==> config.mk <==
export PLATFORM = ihp-sg13g2
export DESIGN_NAME = fifo_rd_ctrl
export DESIGN_NICKNAME = d
export VERILOG_FILES = /design/src/rtl/fifo_rd_ctrl.sv
export SDC_FILE = /design/constraint.sdc
export NUM_CORES = 1
export LEC_CHECK = 0
export ABC_AREA = 1
export BUFFER_PORTS_ARGS = -buffer_cell sg13g2_buf_1
export CELL_PAD_IN_SITES_DETAIL_PLACEMENT = 1
export CELL_PAD_IN_SITES_GLOBAL_PLACEMENT = 2
export CORE_ASPECT_RATIO = 1.1
export CORE_UTILIZATION = 40
export CTS_BUF_LIST = sg13g2_buf_2
export DETAILED_ROUTE_END_ITERATION = 8
export PLACE_DENSITY_LB_ADDON = 0.1
export SLEW_MARGIN = 5
export SYNTH_ARGS = -nofsm -noshare
export SYNTH_HDL_FRONTEND = slang
export SYNTH_SLANG_ARGS = --single-unit
==> constraint.sdc <==
create_clock -name rd_clk -period 2.85 [get_ports rd_clk]
set_clock_uncertainty 0.1 [all_clocks]
set_input_delay 0.57 -clock rd_clk [delete_from_list [all_inputs] [get_ports rd_clk]]
set_output_delay 0.57 -clock rd_clk [all_outputs]
set_load 0.02 [all_outputs]
==> src/rtl/fifo_rd_ctrl.sv <==
// Burst read controller for a FIFO with one-cycle read latency, feeding a 2-entry
// in-order skid buffer toward a valid/ready sink, with sticky error flags.

module fifo_rd_ctrl_chk #(
    parameter int data_width = 8
) (
    input logic                  clk,
    input logic                  rst,
    input logic                  rd_en,
    input logic                  fifo_empty,
    input logic                  in_read,
    input logic [1:0]            occ,
    input logic                  out_valid,
    input logic                  out_ready,
    input logic [data_width-1:0] out_data,
    input logic                  burst_done,
    input logic                  err_underflow,
    input logic                  err_protocol
);
    a_rd_en_legal: assert property (@(posedge clk) disable iff (rst)
        rd_en |-> (in_read && !fifo_empty));
    a_occ_max: assert property (@(posedge clk) disable iff (rst) occ <= 2'd2);
    a_hold: assert property (@(posedge clk) disable iff (rst)
        (out_valid && !out_ready) |=> (out_valid && $stable(out_data)));
    a_done_pulse: assert property (@(posedge clk) disable iff (rst) burst_done |=> !burst_done);
    a_uf_sticky: assert property (@(posedge clk) disable iff (rst) err_underflow |=> err_underflow);
    a_pe_sticky: assert property (@(posedge clk) disable iff (rst) err_protocol |=> err_protocol);
endmodule

module fifo_rd_ctrl #(
    parameter int data_width = 8,
    parameter int burst_len  = 4
) (
    input  logic                  rd_clk,
    input  logic                  rst,
    input  logic                  enable,
    input  logic                  fifo_empty,
    input  logic [data_width-1:0] fifo_data,
    input  logic                  fifo_valid,
    input  logic                  fifo_underflow,
    output logic                  rd_en,
    output logic [data_width-1:0] out_data,
    output logic                  out_valid,
    input  logic                  out_ready,
    output logic                  burst_done,
    output logic [15:0]           word_count,
    output logic                  err_underflow,
    output logic                  err_protocol
);
    typedef enum logic [1:0] {IDLE = 2'd0, READ = 2'd1, DRAIN = 2'd2} state_t;

    localparam logic [7:0] burst_len_c = 8'(burst_len);

    state_t                state_q, state_d;
    logic [7:0]            issued_q, issued_d;
    logic                  inflight_q, inflight_d;
    logic [1:0]            occ_q, occ_d;
    logic [data_width-1:0] buf0_q, buf0_d;
    logic [data_width-1:0] buf1_q, buf1_d;
    logic [15:0]           word_count_q, word_count_d;
    logic                  err_underflow_q, err_underflow_d;
    logic                  err_protocol_q, err_protocol_d;
    logic                  rst_dly_q, rst_dly_d;

    logic                  out_valid_s;
    logic                  pop_s;
    logic                  push_s;
    logic                  lost_s;
    logic [2:0]            level_s;
    logic                  space_ok_s;
    logic                  burst_end_s;

    // Handshake strobes derived from registered state and the FIFO response
    always_comb begin
        out_valid_s = (occ_q != 2'd0) && !rst;
        pop_s       = out_valid_s && out_ready;
        push_s      = fifo_valid && inflight_q;
        lost_s      = inflight_q && !fifo_valid;
        level_s     = {1'b0, occ_q} + {2'b00, inflight_q};
        space_ok_s  = level_s < ({2'b00, pop_s} + 3'd2);
        burst_end_s = (state_q == DRAIN) && !inflight_q && (occ_q == 2'd0)
                      && (issued_q >= burst_len_c);
    end

    // FSM state register
    always_ff @(posedge rd_clk) begin
        if (rst) begin
            state_q <= IDLE;
        end else begin
            state_q <= state_d;
        end
    end

    // FSM next-state logic; a read lost after the last issue sends DRAIN back to READ
    always_comb begin
        state_d = state_q;
        case (state_q)
            IDLE: begin
                if (enable && !fifo_empty) begin
                    state_d = READ;
                end else begin
                    state_d = IDLE;
                end
            end
            READ: begin
                if (issued_d == burst_len_c) begin
                    state_d = DRAIN;
                end else begin
                    state_d = READ;
                end
            end
            DRAIN: begin
                if (issued_q < burst_len_c) begin
                    state_d = READ;
                end else if (burst_end_s) begin
                    state_d = IDLE;
                end else begin
                    state_d = DRAIN;
                end
            end
            default: state_d = IDLE;
        endcase
    end

    // FSM outputs: read request throttled by buffer space, end-of-burst pulse
    always_comb begin
        rd_en      = !rst && (state_q == READ) && !fifo_empty
                     && (issued_q < burst_len_c) && space_ok_s;
        burst_done = !rst && burst_end_s;
    end

    // Issue counter, skid buffer, transfer counter and sticky error flags
    always_comb begin
        if (state_q == IDLE) begin
            issued_d = 8'd0;
        end else begin
            issued_d = issued_q + {7'd0, rd_en} - {7'd0, lost_s};
        end

        inflight_d = rd_en;
        buf0_d     = buf0_q;
        buf1_d     = buf1_q;
        occ_d      = occ_q;
        case ({push_s, pop_s})
            2'b10: begin
                if (occ_q == 2'd0) begin
                    buf0_d = fifo_data;
                    occ_d  = 2'd1;
                end else if (occ_q == 2'd1) begin
                    buf1_d = fifo_data;
                    occ_d  = 2'd2;
                end else begin
                    occ_d = occ_q;
                end
            end
            2'b01: begin
                if (occ_q == 2'd2) begin
                    buf0_d = buf1_q;
                end else begin
                    buf0_d = buf0_q;
                end
                occ_d = occ_q - 2'd1;
            end
            2'b11: begin
                if (occ_q == 2'd1) begin
                    buf0_d = fifo_data;
                end else begin
                    buf0_d = buf1_q;
                    buf1_d = fifo_data;
                end
            end
            default: occ_d = occ_q;
        endcase

        word_count_d    = word_count_q + {15'd0, pop_s};
        err_underflow_d = err_underflow_q || fifo_underflow || lost_s;
        // Data answering a read issued before reset is dropped silently
        err_protocol_d  = err_protocol_q || (fifo_valid && !inflight_q && !rst_dly_q);
        rst_dly_d       = 1'b0;
    end

    // Datapath registers
    always_ff @(posedge rd_clk) begin
        if (rst) begin
            issued_q        <= 8'd0;
            inflight_q      <= 1'b0;
            occ_q           <= 2'd0;
            buf0_q          <= {data_width{1'b0}};
            buf1_q          <= {data_width{1'b0}};
            word_count_q    <= 16'h0000;
            err_underflow_q <= 1'b0;
            err_protocol_q  <= 1'b0;
            rst_dly_q       <= 1'b1;
        end else begin
            issued_q        <= issued_d;
            inflight_q      <= inflight_d;
            occ_q           <= occ_d;
            buf0_q          <= buf0_d;
            buf1_q          <= buf1_d;
            word_count_q    <= word_count_d;
            err_underflow_q <= err_underflow_d;
            err_protocol_q  <= err_protocol_d;
            rst_dly_q       <= rst_dly_d;
        end
    end

    assign out_valid     = out_valid_s;
    assign out_data      = rst ? {data_width{1'b0}} : buf0_q;
    assign word_count    = rst ? 16'h0000 : word_count_q;
    assign err_underflow = !rst && err_underflow_q;
    assign err_protocol  = !rst && err_protocol_q;

    fifo_rd_ctrl_chk #(.data_width(data_width)) u_chk (
        .clk          (rd_clk),
        .rst          (rst),
        .rd_en        (rd_en),
        .fifo_empty   (fifo_empty),
        .in_read      (state_q == READ),
        .occ          (occ_q),
        .out_valid    (out_valid),
        .out_ready    (out_ready),
        .out_data     (out_data),
        .burst_done   (burst_done),
        .err_underflow(err_underflow),
        .err_protocol (err_protocol)
    );
endmodule
After elaboration in Yosys (flattened, before gate mapping)
Cells that the tools add are included.
{"block": "op_classes", "n_div": 0, "addsub": 6, "n_shift": 0, "n_mux": 19, "n_reduce_logical": 34, "n_mul": 0, "bitwise_logic": 0, "eq_ne": 13, "order_cmp": 3}
{"cell": "8-bit two-way mux", "n": 7}
{"cell": "8-bit one-hot mux with 3 select lines", "n": 1}
{"cell": "1-bit logical AND", "n": 17}
{"cell": "16-bit by 1-bit adder with 16-bit output", "n": 1}
{"cell": "16-bit two-way mux", "n": 1}
{"cell": "8-bit one-hot mux with 2 select lines", "n": 1}
{"cell": "2-bit two-way mux", "n": 5}
{"cell": "8-bit by 1-bit adder with 8-bit output", "n": 1}
{"cell": "2-bit == test (second input constant)", "n": 4}
{"cell": "8-bit by 3-bit == test with 1-bit output (second input constant)", "n": 1}
{"cell": "8-bit by 3-bit greater-or-equal comparator with 1-bit output (second input constant)", "n": 1}
{"cell": "8-bit by 3-bit < comparator with 1-bit output (second input constant)", "n": 1}
{"cell": "2-bit != test (second input constant)", "n": 4}
{"cell": "8-bit by 1-bit subtractor with 8-bit output", "n": 1}
{"cell": "2-bit by 1-bit == test with 1-bit output (second input constant)", "n": 3}
{"cell": "2-bit one-hot mux with 3 select lines", "n": 1}
{"cell": "3-bit AND reduction", "n": 2}
{"cell": "2-bit nonzero test", "n": 3}
{"cell": "1-bit logical NOT", "n": 5}
{"cell": "2-bit logical NOT", "n": 2}
{"cell": "2-bit one-hot mux with 2 select lines", "n": 1}
{"cell": "1-bit by 2-bit adder with 3-bit output (second input constant)", "n": 1}
{"cell": "2-bit by 1-bit adder with 3-bit output", "n": 1}
{"cell": "1-bit logical OR", "n": 3}
{"cell": "other kinds (6)", "n": 7}
{"block": "totals", "mem_bits_rw": 0, "in_bits": 15, "word_cells": 85, "n_memories": 0, "mem_bits_ro": 0, "register_bits": 48, "latchBits": 0}

Longest topological paths before layout
Gate-level depths: netlist of run 1.
{"block": "depth", "word_depth": 12, "depth_mapped": 16}

Worst setup path before layout of run 1
No wires, ideal clock.
{"block": "synth_path", "path_type": "in2reg", "from": "input port rst", "to": "register word_count_q[15]", "arrival_time_ps": 1855, "path_stages": 11, "required_ps": 2629, "setup_ps": 121, "setup_slack_ps": 774, "path_cell_list": "buf_8 -> nor3_2 -> nand4_1 -> nor3_2 -> nand4_1 -> nor3_2 -> nand3_1 -> nor3_2 -> nand2_2 -> nand2_1 -> nor2b_1"}
{"block": "synth_between", "elab_chain_cells": 4}
{"element": "start, declared", "line_no": "35", "text": "input logic rst,"}
{"element": "1-bit logical NOT", "line_no": "75", "text": "out_valid_s = (occ_q != 2'd0) && !rst;"}
{"element": "1-bit logical AND", "line_no": "75"}
{"element": "1-bit logical AND", "line_no": "76", "text": "pop_s = out_valid_s && out_ready;"}
{"element": "16-bit by 1-bit adder with 16-bit output", "line_no": "175", "text": "word_count_d = word_count_q + {15'd0, pop_s};"}
{"element": "end signal, assigned", "line_no": "200", "text": "word_count_q <= word_count_d;"}
{"element": "end, declared", "line_no": "60", "text": "logic [15:0] word_count_q, word_count_d;"}
Parallel ways exist; a longest one is shown, timed or not.
A chain may end at the register's enable or synchronous reset.

Final worst setup path of run 1
{"block": "layout_path", "from": "input port rst", "to": "output port word_count[3]"}
{"block": "layout_between", "elab_chain_cells": 1}
{"element": "16-bit two-way mux", "line_no": "209", "text": "assign word_count = rst ? 16'h0000 : word_count_q;"}
{"element": "end, declared", "line_no": "46", "text": "output logic [15:0] word_count,"}
No other way between the ends.

==> results of run 1 <==
==> worst register-to-register path, stage by stage (launching register included) <==
cell and delay (ns):
dfrbpq_1 0.25, nor2_1 0.18, inv_1 0.17, o21ai_1 0.07, nor2_1 0.06, nor2_1 0.20
nand4_1 0.28, nand3_1 0.11, nand2_1 0.07, nor2_1 0.10, nand2_1 0.07, nor2_1 0.10
nand4_1 0.11, a21oi_1 0.09
==> cells in the mapped netlist, types with 4 or more instances <==
master	n	area share
nor2b_1	16	0.028
buf_1	12	0.017
nand2_1	41	0.058
xor2_1	5	0.014
nand2b_1	4	0.0071
nand4_1	5	0.011
nand3_1	12	0.021
xnor2_1	6	0.017
nor2_1	76	0.11
nor3_2	4	0.013
dfrbpq_1	48	0.46
a221oi_1	7	0.020
nor3_1	13	0.023
a21oi_1	36	0.064
o21ai_1	27	0.048
a22oi_1	10	0.021
inv_1	51	0.054
==> state kept, by name, summed over array words and instances (netlist names) <==
signal and flops:
buf0_q 8, buf1_q 8, err_protocol_q 1, err_underflow_q 1
inflight_q 1, issued_q 8, occ_q 2, rst_dly_q 1
state_q 2, word_count_q 16
==> final timing paths <==
kind / from / depth (start not counted) / end / slack (ns)
min: word_count_q[8]$_SDFF_PP0_ / 2 / word_count_q[8]$_SDFF_PP0_ / 0.22
max: rst / 7 / word_count[3] / 0.54
min reg2reg: word_count_q[8]$_SDFF_PP0_ / 2 / word_count_q[8]$_SDFF_PP0_ / 0.22
max reg2reg: occ_q[1]$_SDFFE_PP0P_ / 13 / state_q[1]$_SDFF_PP0_ / 0.77
==> kinds of logic after synthesis <==
group,count (synthesis),synth area share
compound gates,81,0.155
xor+xnor,11,0.0312
buf+inv,64,0.0758
flops,48,0.459
other cells,1,0.00142
simple gates,175,0.277
==> layer usage <==
| layer | GRT usage | vias to the layer above |
|---|---|---|
| Metal1 | - | 1445 |
| Metal2 | 0.186 | 1073 |
| Metal3 | 0.0884 | 30 |
| Metal4 | 0 | 0 |
| Metal5 | 0 | - |
==> metrics by stage <==
step	instances	worst slack, ns	hold slack, ns	power, mW	cell area (um2)
global placement	476	0.506	0.196	0.992	5800
detailed placement	476	0.421	0.201	0.993	5800
global route	485	0.353	0.245	1.23	5880
finish	485	0.539	0.216	1.18	5880
CTS	485	0.493	0.221	1.19	5880
floorplan	427	0.774	0.178	0.973	5460
==> power groups by stage <==
stage          clock, mW  sequential (mW)  combinational, mW
2_1_floorplan          0            0.931             0.0423
3_3_place_gp           0            0.931             0.0607
3_5_place_dp           0            0.932             0.0614
4_1_cts            0.222            0.910             0.0617
5_1_grt            0.245            0.908             0.0714
6_report           0.207            0.912             0.0613
==> area by class of cell <==
type / instances / area [um2]
Fill cell: 960 / 6720
Multi-Input combinational cell: 267 / 2370
Sequential cell: 48 / 2350
Timing Repair Buffer: 62 / 450
Tie cell: 48 / 348
Inverter: 51 / 278
Clock buffer: 9 / 81.6
==> results_dict.tcl, run 1 <==
set metrics [dict create \
    synth_cell_type_count 24 \
    fp.dieW_um 143 \
    io_pins 44 \
    cp_common_cell "buf_1" \
    cts_num_sinks 48 \
    yosys_warnings 1 \
    track_usage 0.0662 \
    path_buf_inv 6 \
    diodes 0 \
    finalSetupTns_ns 0 \
    drc_errors 0 \
    clkPwrFrac 0.175 \
    crit_chain "buf_1, buf_1, buf_1, buf_1, buf_1, nor2_1, buf_1" \
    cts_setup_buffers 0 \
    final_util 0.467 \
    drt-total-wl_mm 10.0 \
    outcome "finished clean" \
    ant_nets 0 \
    power_density_nw_per_um2 201 \
    crit_fanout 8 \
    period_needed_ns 2.31 \
    hold_buffers 0 \
    drt_iter0_drc 96 \
    fin_nets 502 \
    place_congestion 0.481 \
    vdd_ir_drop_max_mv 1.86 \
    dr_total_vias 2548 \
    cts_root_buf "buf_2" \
    rsz0062_at_grt "false" \
    cts_made_buffers 9 \
    dieHeight_um 154 \
    synth-seq-area-share 0.459 \
    fp.coreArea_um2 12600 \
    p_leak_nw 383 \
    dr.max_layer_used "Metal4" \
    fmax_mhz 433 \
    clkTransAtPathRegs_ns 0.07 \
    start_kind "input port" \
    first_pass_iters 4 \
    max_cap_violations 0 \
    antenna_found_initial 0 \
    htreeDepth 3 \
    tap_cells 0 \
    placementRows 31 \
    wl_metal3_mm 3.69 \
    combPwrFrac 0.052 \
    arrival_ns 1.64 \
    grt_max_degree 9 \
    ys.flop_type "dfrbpq_1" \
    critPathSlowestCell "buf_1" \
    clock_latency_ns 0.27 \
    cp-end-kind "output port" \
    grt_pass1_vias 2723 \
    dp_hpwl_mm 8.21 \
    slew_viol_final 0 \
    swShare 0.161 \
    syn_avg_cell_area_um2 13.5 \
    ctsResizeCount 0 \
    crit_path_max_incr_delay_ns 0.20 \
    fin_crit_sh 0.811 \
    final_common_cell "nor2_1" \
    setup_viol 0 \
    path_delay_family "buffers and inverters" \
    worstMarginPinSlew_ns 0.257 \
    crit_type "input port to output port" \
    final-hold-violation-count 0 \
    dr_wl_metal4_um 156 \
    synth-seq-cells 48 \
    drive_above_1_share 0.0289 \
    routedWlPerCell_um 20.7 \
    grt_pass1_wl_mm 16.7 \
    grt-ovfl-total 0 \
    cts_buffer_depth 2 \
    required_ns 2.18 \
    netlist_area_um2 5120 \
    start_util 0.406 \
    final_cell_mix "76 x nor2_1, 62 x buf_1, 51 x inv_1, 48 x dfrbpq_1, 48 x tiehi" \
    wl_metal2_mm 6.18 \
    cts_tree "built" \
    syn_inst 380 \
    vias_per_cell 5.25 \
    p_seq_frac 0.773 \
    relSlewSlack 0.897 \
    min_path_type "flip-flop to flip-flop" \
    p_sw_mw 0.190 \
    io_buffers 43 \
    internal-power_mw 0.990 \
    area_growth_pct 14.9 \
    die-area_um2 22000 \
    fanout_violations 0 \
]
Note: power is estimated with default switching activity, not from simulation.
==> inputs of run 2 (changes only) <==
- CORE_UTILIZATION: 40 -> 37
- clock period: 2.85 -> 2.3 ns (I/O delays scaled with it)
==> run 2 against run 1 <==
Non-clock buffer count grew 6. Register-to-register slack got worse by 0.42 ns. Clock power rose by 25%. Final cell count increased by 1.2%. Power up 24%. Sequential share of layout area down 0.32 points. Combinational power is 26% higher. Flip-flop and latch count unchanged. Utilization shrank 2.9 points. Routed wire length increased by 3.7%. Critical path depth stayed put.
==> results_dict.tcl, run 2 (synthesized netlist as in run 1, its figures left out) <==
set metrics [dict create \
    outcome "finished clean" \
    wl_metal3_mm 3.98 \
    fmax_mhz 502 \
    grt_pass1_vias 2821 \
    fillCellCount 1026 \
    period_needed_ns 1.99 \
    path_buf_inv 6 \
    drt_iter0_drc 105 \
    worstMarginPinSlew_ns 0.222 \
    largest_reg_flops 16 \
    finalSetupTns_ns 0 \
    cts_root_buf "buf_2" \
    path_delay_family "buffers and inverters" \
    relSlewSlack 0.911 \
    max_cap_violations 0 \
    cts_made_buffers 9 \
    dieHeight_um 158 \
    fin_nets 508 \
    dp_hpwl_mm 8.41 \
    crit_fanout 8 \
    vias_per_cell 5.21 \
    power_density_nw_per_um2 247 \
    drc_errors 0 \
    fanout_violations 0 \
    grt_max_degree 9 \
    crit_chain "buf_1, buf_1, buf_1, buf_1, buf_1, nor2_1, buf_1" \
    dr_wl_metal4_um 83 \
    die-area_um2 23300 \
    fin_hold_ws_ns 0.208 \
    final_util 0.438 \
    cts_setup_buffers 0 \
    grt-ovfl-total 0 \
    rsz0062_at_grt "false" \
    cts_tree "built" \
    track_usage 0.0659 \
    grt_pass1_wl_mm 17.5 \
    setup_viol 0 \
    min_path_type "flip-flop to flip-flop" \
    fp.coreArea_um2 13500 \
    r2r_slack_ns 0.35 \
    arrival_ns 1.43 \
    fin_crit_sh 0.865 \
    place_congestion 0.480 \
    cts_num_sinks 48 \
    placementRows 32 \
    fp.dieW_um 147 \
    crit_type "input port to output port" \
    drt-total-wl_mm 10.4 \
    routedWlPerCell_um 21.2 \
    p_leak_nw 441 \
    tap_cells 0 \
    hold_buffers 0 \
    final_cell_mix "75 x nor2_1, 68 x buf_1, 51 x inv_1, 48 x dfrbpq_1, 48 x tiehi" \
    cts_buffer_depth 2 \
    vdd_ir_drop_max_mv 4.69 \
    final_common_cell "nor2_1" \
    htreeDepth 3 \
    wl_metal2_mm 6.32 \
    drive_above_1_share 0.0305 \
    slew_viol_final 0 \
    dr_total_vias 2560 \
    required_ns 1.74 \
    start_util 0.378 \
    ctsResizeCount 0 \
    diodes 0 \
    io_pins 44 \
    start_kind "input port" \
    crit_path_max_incr_delay_ns 0.18 \
    largest-register "word_count_q" \
    area_growth_pct 15.8 \
    final-hold-violation-count 0 \
    first_pass_iters 4 \
    ant_nets 0 \
    antenna_found_initial 0 \
    clkTransAtPathRegs_ns 0.07 \
    cp_common_cell "buf_1" \
    cp-end-kind "output port" \
    clock_latency_ns 0.26 \
    io_buffers 43 \
    critPathSlowestCell "buf_1" \
]
## run 2: changes by cell type in the layout (fill, tap and decap cells not counted)
cell,delta
nor2_2,+1
nor2_1,-1
buf_1,+6
## run 2: path summary, 6_finish.rpt
check	end	from	cells past startpoint
setup / recovery	out_data[6]	rst	7
hold / removal	err_protocol_q$_SDFF_PP0_	err_protocol_q$_SDFF_PP0_	2
setup reg to reg	state_q[1]$_SDFF_PP0_	issued_q[3]$_SDFF_PP0_	14
hold reg to reg	err_protocol_q$_SDFF_PP0_	err_protocol_q$_SDFF_PP0_	2
## run 2: routing by layer
metal   global-route usage  vias up  part of all wire
Metal4                   0        0            0.0080
Metal3              0.0922       11              0.38
Metal5                   0        -                 0
Metal1                   -     1455                 -
Metal2               0.184     1094              0.61
## run 2: power breakdown
group	internal (mW)	total (mW)	switching [mW]
combinational	0.0229	0.0772	0.0542
sequential	1.13	1.13	0.00330
clock	0.0779	0.259	0.181
total	1.23	1.47	0.238
## run 2: tightest hold or removal path: stages (launching register included)
cell and delay [ns]:
dfrbpq_1 0.18, inv_1 0.04, a21oi_1 0.05
## run 2: through the flow
stage	cell area, um2	total power, mW	worst slack [ns]	cells
finish	5930	1.47	0.310	491
CTS	5930	1.48	0.220	491
floorplan	5460	1.21	0.334	427
global placement	5840	1.23	0.158	482
detailed placement	5840	1.23	0.0878	482
global route	5930	1.53	0.110	491
## run 2: area by class of cell
type | instances | area [um2] | share of cell area
flip-flops and latches | 48 | 2350 | 0.397
inverters | 51 | 278 | 0.0468
clock buffers | 9 | 81.6 | 0.0138
repair buffers | 68 | 494 | 0.0832
tie cells | 48 | 348 | 0.0588
multi-input cells | 267 | 2380 | 0.401
==> inputs of run 3 (changes only) <==
==> constraint.sdc (replaced) <==
create_clock -name rd_clk -period 2.3 [get_ports rd_clk]
set_clock_uncertainty 0.1 [all_clocks]
set_input_delay 0.23 -clock rd_clk [delete_from_list [all_inputs] [get_ports rd_clk]]
set_output_delay 0.23 -clock rd_clk [all_outputs]
set_load 0.02 [all_outputs]
==> run 3 against run 2 <==
Clock power is 2% lower. Cell area barely moved. Routed wire length decreased by 0.12%. Die area did not move.
==> results_dict.tcl, run 3 (synthesized netlist as in run 1, its figures left out) <==
set metrics [dict create \
    dr_total_vias 2581 \
    drt_iter0_drc 123 \
    worstMarginPinSlew_ns 0.254 \
    critPathSlowestCell "dfrbpq_1" \
    grt_pass1_vias 2829 \
    crit_end "word_count_q[15]$_SDFF_PP0_" \
    path_buf_inv 1 \
    fp.coreArea_um2 13500 \
    dieHeight_um 158 \
    internal-power_mw 1.23 \
    place_ws_ns 0.252 \
    clkPwrFrac 0.174 \
    area_growth_pct 15.8 \
    dp_hpwl_mm 8.48 \
    grt_max_degree 9 \
    finalSetupTns_ns 0 \
    final_cell_mix "75 x nor2_1, 67 x buf_1, 51 x inv_1, 48 x dfrbpq_1, 48 x tiehi" \
    first_pass_iters 4 \
    cts_num_sinks 48 \
    diodes 0 \
    p_sw_mw 0.234 \
    regArea_um2 2350 \
    cts_made_buffers 9 \
    crit_chain "nor2_1, nor3_2, nand4_1, buf_2, nor3_2, nand4_1, nor3_2, nand3_1, nor3_2, nand2_2, nand2_1, nor2b_1" \
    drt-total-wl_mm 10.4 \
    outcome "finished clean" \
    fanout_violations 0 \
    final-hold-violation-count 0 \
    swShare 0.160 \
    arrival_ns 2.01 \
    vdd_ir_drop_max_mv 5.54 \
    setup_viol 0 \
    fp.dieW_um 147 \
    r2r_slack_ns 0.34 \
    cp-end-kind "flip-flop" \
    antenna_found_initial 0 \
    max_cap_violations 0 \
    cts_root_buf "buf_2" \
    io_buffers 43 \
    worst_slack_ns 0.336 \
    fillCellCount 1049 \
    crit_path_max_incr_delay_ns 0.25 \
    clkTransAtPathRegs_ns 0.07 \
    drive_above_1_share 0.0326 \
    die-area_um2 23300 \
    r2r_cells 12 \
    ant_nets 0 \
    htreeDepth 3 \
    final_common_cell "nor2_1" \
    fin_nets 508 \
    rsz0062_at_grt "false" \
    slew_viol_final 0 \
    required_ns 2.34 \
    multi_input_area_um2 2380 \
    p_seq_frac 0.773 \
    cp_common_cell "nor3_2" \
    fin_crit_sh 0.854 \
    path_delay_family "simple AND/OR/NAND/NOR gates" \
    start_kind "flip-flop" \
    placementRows 32 \
    clock_latency_ns 0.27 \
    combPwrFrac 0.053 \
    power_density_nw_per_um2 246 \
    period_needed_ns 1.96 \
    crit_fanout 5 \
    cts_tree "built" \
    reg2reg_from "occ_q[0]$_SDFFE_PP0P_" \
    r2r_end "word_count_q[15]$_SDFF_PP0_" \
    cts_buffer_depth 2 \
    min_path_type "input port to flip-flop" \
    place_congestion 0.478 \
    vias_per_cell 5.26 \
    largest-register "word_count_q" \
    routedWlPerCell_um 21.1 \
    grt-ovfl-total 0 \
    largest_reg_flops 16 \
    p_leak_nw 435 \
    io_pins 44 \
    start_util 0.378 \
    crit_start "occ_q[0]$_SDFFE_PP0P_" \
    grt_pass1_wl_mm 17.2 \
    crit_type "flip-flop to flip-flop" \
    drc_errors 0 \
    track_usage 0.0650 \
    tap_cells 0 \
    relSlewSlack 0.899 \
    fmax_mhz 509 \
    worst-path-stages 12 \
]
==> run 3: repair_timing <==
item / in CTS / in global routing
setup endpoints to repair: 0 / 3
setup buffers: 0 / 3
hold buffers: 0 / 0
gates resized for setup: 0 / 1
==> run 3: cell type report <==
| cell class | instances | share of cell area |
|---|---|---|
| tie | 48 | 0.0587 |
| inverter | 51 | 0.0468 |
| clock buffer | 9 | 0.0138 |
| timing repair buffer | 68 | 0.0835 |
| multi-input combinational | 267 | 0.401 |
| sequential | 48 | 0.396 |
==> run 3: layer usage <==
layer / GRT usage / vias to the layer above / wire length, um
Metal1: - / 1452 / -
Metal2: 0.185 / 1112 / 6350
Metal3: 0.0880 / 17 / 3950
Metal4: 0 / 0 / 69
Metal5: 0 / - / 0
==> run 3: through the flow <==
| stage | cells | instance area (um2) | hold WS (ns) | power, mW | util |
|---|---|---|---|---|---|
| final | 491 | 5930 | 0.0681 | 1.46 | 0.438 |
| after global routing | 491 | 5930 | 0.0619 | 1.52 | 0.438 |
| after CTS | 488 | 5900 | 0.0560 | 1.48 | 0.436 |
| after detailed placement | 479 | 5820 | 0.201 | 1.23 | 0.430 |
| after global placement | 479 | 5820 | 0.192 | 1.23 | 0.430 |
| after floorplan | 427 | 5460 | 0.162 | 1.21 | - |
==> run 3: power by group through the flow <==
stage	sequential, mW	combinational, mW	clock [mW]
after detailed placement	1.15	0.0771	0
after global routing	1.13	0.0904	0.305
final	1.13	0.0771	0.254
after global placement	1.15	0.0756	0
after CTS	1.13	0.0774	0.275
after floorplan	1.15	0.0524	0
==> run 3: tightest hold or removal path, delay by kind of cell <==
family,cells,cell delay [ns]
buf+inv,1,0.05
compound gates,1,0.06
simple gates,1,0.05
==> run 3: worst min path at each step <==
stage	startpoint	end	slack (ns)	depth (start not counted)
after floorplan	rst	rst_dly_q$_DFF_P_	0.16	0
after global placement	err_protocol_q$_SDFF_PP0_	err_protocol_q$_SDFF_PP0_	0.19	2
after detailed placement	err_protocol_q$_SDFF_PP0_	err_protocol_q$_SDFF_PP0_	0.20	2
after CTS	fifo_underflow	err_underflow_q$_SDFF_PP0_	0.06	3
after global routing	enable	state_q[0]$_SDFF_PP0_	0.06	3
final	fifo_underflow	err_underflow_q$_SDFF_PP0_	0.07	3
